File: src/rtl/popcount_accum_ctrl.sv
// Job sequencer around a shared 32-bit popcount datapath: streams num_words
// words through the counter, accumulates the per-word counts, returns the total.

module popcount_int32 (
  input  logic [31:0] data,
  output logic [5:0]  count
);

  // Two-level adder tree: nibble counts, then a sum of the eight nibble counts.
  logic [2:0] nib [8];

  always_comb begin
    for (int n = 0; n < 8; n++) begin
      nib[n] = 3'(data[4*n]) + 3'(data[4*n+1]) + 3'(data[4*n+2]) + 3'(data[4*n+3]);
    end
    count = 6'(nib[0]) + 6'(nib[1]) + 6'(nib[2]) + 6'(nib[3])
          + 6'(nib[4]) + 6'(nib[5]) + 6'(nib[6]) + 6'(nib[7]);
  end

endmodule

module popcount_accum_ctrl #(
  parameter int unsigned WIDTH = 32,
  parameter int unsigned CNT_W = 16
) (
  input  logic                 clk,
  input  logic                 rst,
  input  logic                 start,
  input  logic [CNT_W-1:0]     num_words,
  output logic                 busy,
  input  logic                 in_valid,
  input  logic [WIDTH-1:0]     in_data,
  output logic                 in_ready,
  output logic                 res_valid,
  input  logic                 res_ready,
  output logic [CNT_W+6-1:0]   res_sum
);

  localparam int unsigned ACC_W = CNT_W + 6;
  localparam int unsigned PC_W  = 6;

  typedef enum logic [1:0] {
    IDLE  = 2'd0,
    RUN   = 2'd1,
    DRAIN = 2'd2,
    DONE  = 2'd3
  } state_t;

  state_t             state_q;
  state_t             state_d;
  logic [CNT_W-1:0]   remaining_q;
  logic [ACC_W-1:0]   acc_q;
  logic [PC_W-1:0]    pcnt_q;
  logic               pcnt_vld_q;
  logic               busy_q;
  logic               in_ready_q;
  logic               res_valid_q;

  logic [PC_W-1:0]    pcnt_c;
  logic               job_start_c;
  logic               word_accept_c;

  popcount_int32 u_popcount (
    .data  (in_data),
    .count (pcnt_c)
  );

  // Handshake qualifiers use the registered state only, never the outputs.
  assign job_start_c   = (state_q == IDLE) && start;
  assign word_accept_c = (state_q == RUN) && in_valid;

  // State register.
  always_ff @(posedge clk or posedge rst) begin
    if (rst) begin
      state_q <= IDLE;
    end else begin
      state_q <= state_d;
    end
  end

  // Next-state logic.
  always_comb begin
    state_d = state_q;
    unique case (state_q)
      IDLE: begin
        if (start) begin
          state_d = (num_words == '0) ? DONE : RUN;
        end
      end
      RUN: begin
        if (in_valid && (remaining_q == CNT_W'(1))) begin
          state_d = DRAIN;
        end
      end
      DRAIN: begin
        state_d = DONE;
      end
      DONE: begin
        if (res_ready) begin
          state_d = IDLE;
        end
      end
      default: begin
        state_d = IDLE;
      end
    endcase
  end

  // Status flags are registered copies of the next-state decode, so each one
  // tracks the state register exactly while coming straight off a flop.
  always_ff @(posedge clk or posedge rst) begin
    if (rst) begin
      busy_q      <= 1'b0;
      in_ready_q  <= 1'b0;
      res_valid_q <= 1'b0;
    end else begin
      busy_q      <= (state_d != IDLE);
      in_ready_q  <= (state_d == RUN);
      res_valid_q <= (state_d == DONE);
    end
  end

  // Word counter and per-word popcount pipeline stage.
  always_ff @(posedge clk or posedge rst) begin
    if (rst) begin
      remaining_q <= '0;
      pcnt_q      <= '0;
      pcnt_vld_q  <= 1'b0;
    end else begin
      pcnt_vld_q <= word_accept_c;
      if (job_start_c) begin
        remaining_q <= num_words;
      end else if (word_accept_c) begin
        remaining_q <= remaining_q - CNT_W'(1);
      end
      if (word_accept_c) begin
        pcnt_q <= pcnt_c;
      end
    end
  end

  // Accumulator: cleared by a new job, otherwise folds in each staged count.
  always_ff @(posedge clk or posedge rst) begin
    if (rst) begin
      acc_q <= '0;
    end else if (job_start_c) begin
      acc_q <= '0;
    end else if (pcnt_vld_q) begin
      acc_q <= acc_q + ACC_W'(pcnt_q);
    end
  end

  assign busy      = busy_q;
  assign in_ready  = in_ready_q;
  assign res_valid = res_valid_q;
  assign res_sum   = acc_q;

endmodule

File: config.mk
export PLATFORM = ihp-sg13g2
export DESIGN_NAME = popcount_accum_ctrl
export DESIGN_NICKNAME = d
export VERILOG_FILES = /design/src/rtl/popcount_accum_ctrl.sv
export SDC_FILE = /design/constraint.sdc
export NUM_CORES = 1
export LEC_CHECK = 0
export BUFFER_PORTS_ARGS = -buffer_cell sg13g2_buf_4
export CAP_MARGIN = 25
export CORE_MARGIN = 24
export CORE_UTILIZATION = 40
export DETAILED_ROUTE_END_ITERATION = 10
export PLACE_DENSITY = 0.69
export SLEW_MARGIN = 20
export SYNTH_ARGS = -nofsm -noshare
export SYNTH_HDL_FRONTEND = slang
export SYNTH_SLANG_ARGS = --single-unit
File: constraint.sdc
create_clock -name clk -period 2.4 [get_ports clk]
set_input_delay 0.24 -clock clk [delete_from_list [all_inputs] [get_ports clk]]
set_output_delay 0.24 -clock clk [all_outputs]
set_load 0.02 [all_outputs]
# --- Yosys cells after proc, flatten, opt, wreduce, memory -nomap -nowiden ---
# Index checks and enable logic that the tools add are counted.
word_totals:
  output_inout_bits: 25
  inputBits: 53
  ff_bits: 50
  n_memories: 0
  romBits: 0
  elab_cells: 64
  latch_bits: 0
  ramBits: 0
classes:
  magnitude_cmp: 0
  div: 0
  mul: 0
  n_shift: 0
  n_bitwise: 0
  n_addsub: 33
  muxes: 9
  eq_ne: 6
  reduce_logical: 8
ops:
  columns: ["cell", "count"]
  rows:
  - ["$add 3x1->3", 16]
  - ["$mux 22", 2]
  - ["$add 6x3->6", 6]
  - ["$mux 16", 2]
  - ["$add 22x6->22", 1]
  - ["$add 1x1->2", 8]
  - ["$eq 16x1->1 const B", 1]
  - ["$logic_not 16->1", 1]
  - ["$sub 16x1->16 const B", 1]
  - ["$mux 2", 4]
  - ["$pmux 2 s4", 1]
  - ["$eq 2x2->1 const B", 3]
  - ["$reduce_bool 2->1", 3]
  - ["$add 3x3->4", 1]
  - ["$eq 2x1->1 const B", 2]
  - ["$logic_and 1x1->1", 3]
  - ["$logic_not 2->1", 1]

# --- Longest topological paths before layout ---
# Gate-level depths: netlist of the first run.
depth:
  depth_word: 10
  mapped_depth: 15
  depth_no_buf: 12

# --- Hierarchy ---
# Synthesis of the first run repeated with hierarchy kept, for this count alone.
hier_totals:
  cells_unflattened: 524
  area_unflattened_um2: 7211.9
by_module_without_submodules:
  columns: ["module", "area_per_inst_um2", "cells_each", "seq_area_each_um2", "instances"]
  rows:
  - ["popcount_accum_ctrl", 4842.5, 295, 2449.4, 1]
  - ["popcount_int32", 2369.4, 229, 0.0, 1]

# --- Worst setup path before layout of the first run ---
# OpenSTA, ideal clock, no wires.
synth_path:
  kind: "input to register"
  startpoint: "in in_data[2]"
  endpoint: "reg pcnt_q[4]"
  required_ns: 2.284
  setup_ns: 0.116
  n_path_buf: 3
  arrival_ns: 2.068
  cell_stages: 15
  path_slack_ns: 0.216
  path_cell_list: "nand4_1 -> buf_4 -> nor2b_2 -> a221oi_1 -> or3_1 -> buf_8 -> a21o_1 -> a22oi_1 -> buf_2 -> o21ai_1 -> a21oi_1 -> nor4_2 -> a21oi_1 -> a221oi_1 -> or3_1"
synth_between:
  elab_chain_len: 9
synth_rtl:
  columns: ["item", "line_no", "rtl"]
  rows:
  - ["start, declared", "32", "input logic [WIDTH-1:0] in_data,"]
  - ["$add 3x1->3 (2 in series)", "14", "nib[n] = 3'(data[4*n]) + 3'(data[4*n+1]) + 3'(data[4*n+2]) + 3'(data[4*n+3]);"]
  - ["$add 3x3->4", "16", "count = 6'(nib[0]) + 6'(nib[1]) + 6'(nib[2]) + 6'(nib[3])"]
  - ["$add 6x3->6 (2 in series)", "16", null]
  - ["$add 6x3->6 (4 in series)", "17", "+ 6'(nib[4]) + 6'(nib[5]) + 6'(nib[6]) + 6'(nib[7]);"]
  - ["end signal, assigned", "137", "pcnt_q <= pcnt_c;"]
  - ["end, declared", "53", "logic [PC_W-1:0] pcnt_q;"]
# Every way passes these cells.
# A chain may end at the register's enable or synchronous reset.

# --- Worst setup path after layout of the first run ---
# Same ends and word-level chain as after synthesis.

==> results.ini, run 1 <==
[outcome]
status=finished, final reports clean

[power_and_ir_drop]
power.leakage_nw=590
pwr_density_cell_mw_per_mm2=437
vdd_ir_drop_max_uv=7300

[floorplan]
rows=34
die_area_mm2=0.0334
die_h_um=183
top_level_ports=78
placeableCoreArea_mm2=0.0173
starting_density_of_the_core=0.420
nWellTaps=0
die_w_um=183

[logic_synthesis]
post_synth_and_or_nand_nor_area_fraction=0.303
mappedNetlistArea_mm2=0.00726
synth_area_per_cell_um2=13.6
synth_cells=533
ys_ff_latch=50
synth_nets=586
synth_comb_area_leader=simple AND/OR/NAND/NOR gates
compound_gate_portion_of_the_synthesized_area=0.160
muxShareOfSynthArea=0.00250
synth_xor_xnor_area_share=0.150
sequential_fraction_of_the_synthesis_area=0.338
yosysWarnings=1
synth_cell_type_count=33

[clock_network]
max-clock-path-buffers=2
cts_hold_buf=0
clock_tree.root_cell=buf_4
clk_pin_slew_worst_paths_ns=0.05
postCtsSetupBuffers=0
clock_buffer_count_from_cts=9
clock_tree_from_tritoncts=built
cts_resized=0
worst_skew_pair.late_latency_ns=0.23
sink_count_of_the_clock_tree=50
ctsHtreeMaxLevel=3

[routing]
routed_wire_length_per_instance_um=22.4
detailedRoute.firstIterationViolations=174
drcViolationCount=0
drt.antenna.violating_nets=0
count_of_vias_placed_by_the_detailed_router=3904
vias_per_cell=6.11
routed_wirelength_um=14300
first_pass_iters=5

[grt]
grt-ovfl-total=0
grt_pass1_vias=3918
grt_first_pass_wirelength_um=23400
grtUsageTotal=0.0576
maximum_number_of_pins_on_one_net_before_global_route_repair=9
antenna_found_initial=0

[hold_path]
min_delay_path_depth=3
worstHoldStart=num_words[6]
worst_hold_path_type=primary input to register
min_delay_worst_endpoint=remaining_q[6]

[critical_path]
critical-path-max-stage-delay_ns=0.26
critPathCaptureType=register
critPathSlowestCell=a221oi_1
start_kind=primary input
crit_chain=buf_4 -> nand4_1 -> nor2b_2 -> a221oi_1 -> or3_1 -> nand3_1 -> a22oi_1 -> o21ai_1 -> a221oi_1 -> and3_1 -> a21oi_1 -> a221oi_1 -> or3_1
launching_element_of_the_worst_setup_path=in_data[2]
worst-endpoint-arrival_ns=2.30
crit-reg2reg-launch=res_sum[1]
timing.critical_path.buf_inv=1
path_delay_family=compound AO/OA/AOI/OAI gates
crit_fanout=6
worstPathRequired_ns=2.52
path_common_cell=a221oi_1
worst-r2r-cell-count=12
rrSetupSlack_ns=0.26
critPathKind=primary input to register
worstReg2RegEnd=res_sum[21]

[sta]
unrepaired_setup_endpoints_after_global_routing=false
finalSetupViolCount=0
maxClockFrequency_mhz=457
setup_total_negative_slack_ns=0
fanout_violations=0
finClkSkew_ns=0.00883
report.final.hold_viol_count=0
fin_crit_ns=2.19
slew_headroom=0.884
min_period_over_period=0.911
tightest_slew_ns=0.290
slew_violations=0

[layout]
layout-drive-gt1-share=0.146
combined_area_of_the_multi_input_logic_cells_mm2=0.00447
nNetsFinal=688
fin_area_mm2=0.00860
antenna_cells=0
seqCellArea_mm2=0.00245
filler_cell_count=1011
area_added_between_synthesis_and_finish_pct=18.5

[placement]
detailedPlacementHpwl_um=12000
numPortBuffers=77
last_weighted_congestion_value_of_the_routability_driven_placer=0.521
placement.cell_area_mm2=0.00844

[job]
max_cap_viol_count=0

-- area by class of cell --
cell class	instances	area share
timing repair buffer	112	0.160
multi-input combinational	435	0.519
clock inverter	6	0.00380
clock buffer	9	0.0152
sequential	50	0.285
inverter	27	0.0171
-- cells in the mapped netlist --
cell type	instances	share of area
nor2_1	59	0.059
xnor2_1	51	0.10
dfrbpq_1	50	0.34
nand2_1	49	0.049
o21ai_1	39	0.049
a21oi_1	30	0.038
inv_1	27	0.020
xor2_1	24	0.048
nand3_1	23	0.029
nor3_1	17	0.021
or2_1	17	0.021
a21o_1	16	0.028
nor4_1	16	0.024
a221oi_1	14	0.028
and2_1	14	0.018
buf_1	14	0.014
nand4_1	14	0.021
a22oi_1	12	0.018
nand2b_1	11	0.014
nor2b_1	9	0.011
and4_1	4	0.0080
or3_1	4	0.0070
and3_1	3	0.0053
buf_2	3	0.0038
buf_4	3	0.0060
or2_2	2	0.0030
or4_1	2	0.0040
buf_8	1	0.0033
mux2_1	1	0.0025
nand3b_1	1	0.0018
nor2b_2	1	0.0018
nor4_2	1	0.0030
or3_2	1	0.0020
-- power breakdown --
group / switching, W / internal [W]
clock network: 0.000183 / 0.000146
logic: 0.000840 / 0.000786
registers: 0.000210 / 0.00159
-- state kept, by name, summed over array words and instances, names as in the netlist --
name / count
res_sum: 22
remaining_q: 16
pcnt_q: 6
state_q: 2
busy: 1
in_ready: 1
pcnt_vld_q: 1
res_valid: 1
-- cell families (layout without fill, tap and decap cells) --
kind of cell              count (synthesis)  after routing
DFF                                      50             50
xor gates and xnor gates                 75             75
and+or+nand+nor                         248            248
muxes                                     1              1
buffers and inverters                    48            154
AOI/OAI and AO/OA                       111            111
-- layer usage --
metal | share of wire | vias up | GRT usage | routed length, um
Metal4 | 0.026 | 0 | 0.000535 | 370
Metal2 | 0.53 | 1724 | 0.143 | 7580
Metal5 | 0 | - | 0 | 0
Metal1 | - | 2096 | - | -
Metal3 | 0.44 | 84 | 0.0927 | 6360
-- per-stage QoR --
stage | std cells | hold WS, ns | worst slack [ns] | utilization | power, W
6_report | 639 | 0.186 | 0.213 | 0.498 | 0.00376
5_1_grt | 639 | 0.160 | 0.00803 | 0.498 | 0.00403
4_1_cts | 639 | 0.180 | 0.229 | 0.498 | 0.00379
3_5_place_dp | 624 | 0.291 | -0.00318 | 0.488 | 0.00345
3_3_place_gp | 624 | 0.285 | 0.0764 | 0.488 | 0.00340
2_1_floorplan | 533 | 0.271 | 0.216 | - | 0.00292
-- worst max path at each step --
stage,endpoint,cells after the start
after global routing,pcnt_q[4],13
after global placement,pcnt_q[4],15
final,pcnt_q[4],13
after CTS,pcnt_q[4],13
after floorplan,pcnt_q[4],15
after detailed placement,pcnt_q[4],13
-- cell usage in the layout (no fill, tap or decap), types with 3 or more instances in the layout --
cell type and instances:
a21o_1 16, a21oi_1 30, a221oi_1 14, a22oi_1 12, and2_1 14, and3_1 3
and4_1 4, buf_1 33, buf_4 86, dfrbpq_1 50, inv_1 33, nand2_1 49
nand2b_1 11, nand3_1 23, nand4_1 14, nor2_1 59, nor2b_1 9, nor3_1 17
nor4_1 16, o21ai_1 39, or2_1 17, or3_1 4, xnor2_1 51, xor2_1 24
-- worst min-delay path: stages --
cell     delay, ns
buf_4         0.06
nor2_1        0.06
a21oi_1       0.03
Note: power is estimated with default switching activity, not from simulation.
==> run 2, diff against run 1 <==
REMOVE_ABC_BUFFERS = 1   (was not set)
==> results.ini, run 2 (synthesis gave the netlist of run 1 again) <==
[clock_network]
clock_tree.root_cell=buf_4
cts_hold_buf=0  ; unchanged
ctsHtreeMaxLevel=3  ; unchanged
worst_skew_pair.late_latency_ns=0.23  ; about the same
clock_tree_from_tritoncts=built
max-clock-path-buffers=2  ; unchanged
clk_pin_slew_worst_paths_ns=0.05  ; about the same
sink_count_of_the_clock_tree=50  ; unchanged
clock_buffer_count_from_cts=9  ; unchanged

[routing]
routed_wire_length_per_instance_um=22.1  ; -1.1%
routed_wirelength_um=14300  ; -0.16%
drt.antenna.violating_nets=0  ; unchanged
detailedRoute.firstIterationViolations=150  ; -14%
vias_per_cell=6.10  ; -0.19%
drcViolationCount=0  ; unchanged
first_pass_iters=5  ; unchanged
count_of_vias_placed_by_the_detailed_router=3933  ; +0.74%

[sta]
slew_violations=0  ; unchanged
finalSetupViolCount=0  ; unchanged
finClkSkew_ns=0.00888  ; +0.0000543 ns
unrepaired_setup_endpoints_after_global_routing=true
report.final.hold_viol_count=0  ; unchanged
maxClockFrequency_mhz=450  ; -1.7%
final.setup.worst_slack_ns=0.175  ; -0.0371 ns
min_period_over_period=0.927  ; +0.0155
fin_crit_ns=2.22  ; +0.0371 ns
slew_headroom=0.892  ; +0.00747
tightest_slew_ns=0.271  ; -0.0187 ns
fanout_violations=0  ; unchanged

[power_and_ir_drop]
share_clk_of_total_power=0.087  ; about the same
netSwitchingPower_w=0.00126  ; +2.1%
power.combinational.fraction=0.439  ; +0.006
p_sw_frac=0.331  ; +0.00328
power.share.sequential=0.474  ; -0.006
pwr_density_cell_mw_per_mm2=439  ; +0.46%
p_int_w=0.00254  ; +0.63%
power.leakage_nw=579  ; -1.9%
vdd_ir_drop_max_uv=5280  ; -28%

[critical_path]
crit-reg2reg-launch=res_sum[1]
worstReg2RegEnd=res_sum[21]
start_kind=primary input
worst-endpoint-arrival_ns=2.34  ; +0.04 ns
worst-r2r-cell-count=12  ; unchanged
rrSetupSlack_ns=0.39  ; +0.13 ns
worstPathRequired_ns=2.52  ; about the same
critPathKind=primary input to register
critPathCaptureType=register
crit_fanout=5  ; -1

[grt]
grt_first_pass_wirelength_um=23300  ; -0.37%
antenna_found_initial=0  ; unchanged
maximum_number_of_pins_on_one_net_before_global_route_repair=9  ; unchanged
grt-ovfl-total=0  ; unchanged
grt_pass1_vias=3977  ; +1.5%
grtUsageTotal=0.0577  ; +0.0000586

[floorplan]
die_h_um=183  ; unchanged
top_level_ports=78  ; unchanged
rows=34  ; unchanged
die_w_um=183  ; unchanged
starting_density_of_the_core=0.420  ; unchanged
nWellTaps=0  ; unchanged
placeableCoreArea_mm2=0.0173  ; unchanged
die_area_mm2=0.0334  ; unchanged

[outcome]
status=finished, final reports clean

[hold_path]
worst_hold_path_type=primary input to register
min_delay_path_depth=3  ; unchanged
worstHoldStart=num_words[14]
min_delay_worst_endpoint=remaining_q[14]

[placement]
numPortBuffers=77  ; unchanged
preCtsSetupSlack_ns=-0.0128  ; -0.00967 ns
detailedPlacementHpwl_um=11900  ; -0.73%
last_weighted_congestion_value_of_the_routability_driven_placer=0.537  ; +3.2%
dpl.cell_count=628  ; +0.64%

[layout]
finish.cell_count_without_fillers=645  ; +0.94%
largest_register_ffs=22  ; unchanged
layout_common_cells=buf_4, nor2_1, xnor2_1, dfrbpq_1, nand2_1
area_added_between_synthesis_and_finish_pct=19.3
antenna_cells=0  ; unchanged
mostFrequentLayoutCell=buf_4
filler_cell_count=1060  ; +4.8%
nNetsFinal=694  ; +0.87%
layout-drive-gt1-share=0.147  ; +0.00175

[job]
max_cap_viol_count=0  ; unchanged

[run 2: cell types whose count changed in the layout (fill, tap and decap cells not counted), sizes merged]
cell,previous run,this run
buf,121,127
[run 2: layout make-up]
class / instances / area [um^2] / share of cell area
Timing Repair Buffer: 118 / 1420 / 0.164
Inverter: 27 / 147 / 0.0170
Clock buffer: 9 / 131 / 0.0151
Sequential cell: 50 / 2450 / 0.283
Multi-Input combinational cell: 435 / 4480 / 0.518
Clock inverter: 6 / 32.7 / 0.00377
[run 2: worst max-delay path: stages]
cell      delay (ns)
buf_4           0.08
nand4_1         0.15
nor2b_2         0.13
a221oi_1        0.26
o21ai_1         0.21
a21o_1          0.16
a22oi_1         0.19
o21ai_1         0.20
and4_1          0.15
nor4_2          0.19
a21oi_2         0.11
a221oi_1        0.16
or3_1           0.11
[run 2: what timing repair did]
item | in CTS | in global routing
endpoints found under the setup margin | 0 | 3
setup buffers | 0 | 2
gates resized for setup | 0 | 3
[run 2: power groups by stage]
stage | clock [W] | sequential (W) | combinational, W
floorplan | 0 | 0.00187 | 0.00103
global placement | 0 | 0.00180 | 0.00161
detailed placement | 0 | 0.00182 | 0.00165
CTS | 0.000338 | 0.00180 | 0.00166
global route | 0.000371 | 0.00184 | 0.00186
finish | 0.000333 | 0.00180 | 0.00167
[run 2: per-stage QoR]
stage | cell area, um^2 | hold slack, ns | util | power, W | TNS [ns]
after global routing | 8660 | 0.180 | 0.501 | 0.00407 | -0.0250
after floorplan | 7060 | 0.271 | - | 0.00289 | 0
after CTS | 8630 | 0.190 | 0.499 | 0.00380 | 0
after global placement | 8460 | 0.287 | 0.490 | 0.00341 | 0
final | 8660 | 0.194 | 0.501 | 0.00380 | 0
after detailed placement | 8460 | 0.294 | 0.490 | 0.00347 | -0.0334
[run 2: layer usage]
layer | wire length, um | up-vias | global-route usage
Metal1 | - | 2107 | -
Metal2 | 7360 | 1743 | 0.138
Metal3 | 6560 | 83 | 0.0965
Metal4 | 367 | 0 | 0.00107
Metal5 | 0 | - | 0
[run 2: worst max path at each step]
stage	start	end
after floorplan	in_data[2]	pcnt_q[4]
after global placement	in_data[2]	pcnt_q[4]
after detailed placement	in_data[2]	pcnt_q[4]
after CTS	in_data[2]	pcnt_q[4]
after global routing	in_data[2]	pcnt_q[4]
final	in_data[2]	pcnt_q[4]
==> run 3, diff against run 2 <==
CELL_PAD_IN_SITES_DETAIL_PLACEMENT = 0   (was not set)
CELL_PAD_IN_SITES_GLOBAL_PLACEMENT = 1   (was not set)
MAX_ROUTING_LAYER = Metal4   (was not set)
PLACE_DENSITY = 0.84   (was 0.69)
==> results.ini, run 3 (synthesis gave the netlist of run 1 again) <==
[sta]
slew_headroom=0.885  ; -0.00673
fanout_violations=0  ; unchanged
slew_violations=0  ; unchanged
fin_crit_ns=2.18  ; -0.0436 ns
maxClockFrequency_mhz=459  ; +2.0%
worst_hold_slack_ns=0.194  ; -0.0000310 ns
report.final.hold_viol_count=0  ; unchanged
tightest_slew_ns=0.288  ; +0.0169 ns
finalSetupViolCount=0  ; unchanged
min_period_over_period=0.909  ; -0.0182
finClkSkew_ns=0.00790  ; -0.000977 ns
unrepaired_setup_endpoints_after_global_routing=false

[clock_network]
sink_count_of_the_clock_tree=50  ; unchanged
max-clock-path-buffers=2  ; unchanged
cts_hold_buf=0  ; unchanged
ctsHtreeMaxLevel=3  ; unchanged
clock_tree.root_cell=buf_4
clk_pin_slew_worst_paths_ns=0.05  ; about the same
clock_tree_from_tritoncts=built
postCtsSetupBuffers=0  ; unchanged
cts_resized=0  ; unchanged
clock_buffer_count_from_cts=9  ; unchanged
worst_skew_pair.late_latency_ns=0.23  ; about the same

[power_and_ir_drop]
vdd_ir_drop_max_uv=3560  ; -33%
pwr_density_cell_mw_per_mm2=439  ; about the same
totalPowerFinal_w=0.00381  ; +0.15%
power.leakage_nw=581  ; +0.42%

[critical_path]
critPathKind=primary input to register
critPathCaptureType=register
crit_fanout=7  ; +2
worstPathRequired_ns=2.51  ; about the same
worst-endpoint-arrival_ns=2.29  ; -0.05 ns
start_kind=primary input

[routing]
vias_per_cell=6.11  ; +0.25%
count_of_vias_placed_by_the_detailed_router=3961  ; +0.71%
detailedRoute.firstIterationViolations=193  ; +29%
drt.antenna.violating_nets=0  ; unchanged
routed_wirelength_um=14600  ; +2.0%
drcViolationCount=0  ; unchanged
first_pass_iters=4  ; -1
routed_wire_length_per_instance_um=22.5  ; +1.6%

[floorplan]
placeableCoreArea_mm2=0.0173  ; unchanged
die_w_um=183  ; unchanged
die_h_um=183  ; unchanged
nWellTaps=0  ; unchanged
die_area_mm2=0.0334  ; unchanged
starting_density_of_the_core=0.420  ; unchanged
rows=34  ; unchanged
top_level_ports=78  ; unchanged

[layout]
mostFrequentLayoutCell=buf_4
finish.cell_count_without_fillers=648  ; +0.47%
layout_common_cells=buf_4, nor2_1, xnor2_1, dfrbpq_1, nand2_1
antenna_cells=0  ; unchanged
post_route_utilization=0.502  ; +0.000526
nNetsFinal=697  ; +0.43%
largest_register_ffs=22  ; unchanged
layout-drive-gt1-share=0.144  ; -0.00377
area_added_between_synthesis_and_finish_pct=19.4

[placement]
last_weighted_congestion_value_of_the_routability_driven_placer=0.657  ; +22%
dpl.cell_count=633  ; +0.80%
numPortBuffers=77  ; unchanged
detailedPlacementHpwl_um=12300  ; +2.8%

[job]
max_cap_viol_count=0  ; unchanged

[grt]
grt_pass1_vias=3970  ; -0.18%
grt_first_pass_wirelength_um=23500  ; +0.99%
maximum_number_of_pins_on_one_net_before_global_route_repair=9  ; unchanged
grt-ovfl-total=0  ; unchanged
grtUsageTotal=0.0809  ; +0.0232
antenna_found_initial=0  ; unchanged

[hold_path]
worst_hold_path_type=primary input to register

[outcome]
status=finished, final reports clean

run 3: cell types whose count changed in the layout (fill, tap and decap cells not counted):
cell and change:
a21oi_2 -2, nor2_2 -1, buf_1 +3, or3_2 +1, nor2_1 +1, a21oi_1 +2
or3_1 -1
run 3: final timing paths:
kind / from / slack [ns] / endpoint / cells past startpoint
worst max-delay path: in_data[6] / 0.22 / pcnt_q[5] / 16
worst min-delay path: num_words[8] / 0.19 / remaining_q[8] / 3
worst max register to register: res_sum[1] / 0.30 / res_sum[21] / 12
worst min register to register: remaining_q[3] / 0.31 / remaining_q[3] / 2
max in group asynchronous: rst / 1.50 / res_sum[8] / 4
min in group asynchronous: rst / 0.35 / res_sum[1] / 2
run 3: area by class of cell:
class	count	area, um^2
fill	1046	8610
multi-input combinational	435	4470
sequential	50	2450
timing repair buffer	121	1440
inverter	27	147
clock buffer	9	131
clock inverter	6	32.7
run 3: where the power goes:
part | switching, W | total (W) | internal [W]
Sequential | 0.000209 | 0.00180 | 0.00159
Clock | 0.000181 | 0.000327 | 0.000146
Combinational | 0.000865 | 0.00168 | 0.000812
run 3: critical path, stage by stage:
cell      delay [ns]
buf_4           0.08
nand4_1         0.14
buf_1           0.16
nand2b_1        0.06
a221oi_1        0.07
or2_2           0.17
a221oi_1        0.18
buf_1           0.19
a21oi_1         0.09
nor3_1          0.13
a21oi_1         0.15
nor2_1          0.18
xnor2_1         0.15
buf_1           0.12
nand4_1         0.12
o21ai_1         0.06
run 3: metrics by stage:
step / area, um^2 / setup TNS, ns / setup WS, ns
2_1_floorplan: 7060 / 0 / 0.0891
3_3_place_gp: 8500 / 0 / 0.0699
3_5_place_dp: 8500 / -0.0158 / -0.0158
4_1_cts: 8660 / 0 / 0.221
5_1_grt: 8670 / 0 / 0.0188
6_report: 8670 / 0 / 0.219
run 3: metal layers:
metal,vias to the layer above,wire [um],global-route usage
Metal2,1744,7780,0.148
Metal3,101,6380,0.0913
Metal4,0,415,0.000401
Metal1,2116,-,-
Metal5,-,0,-
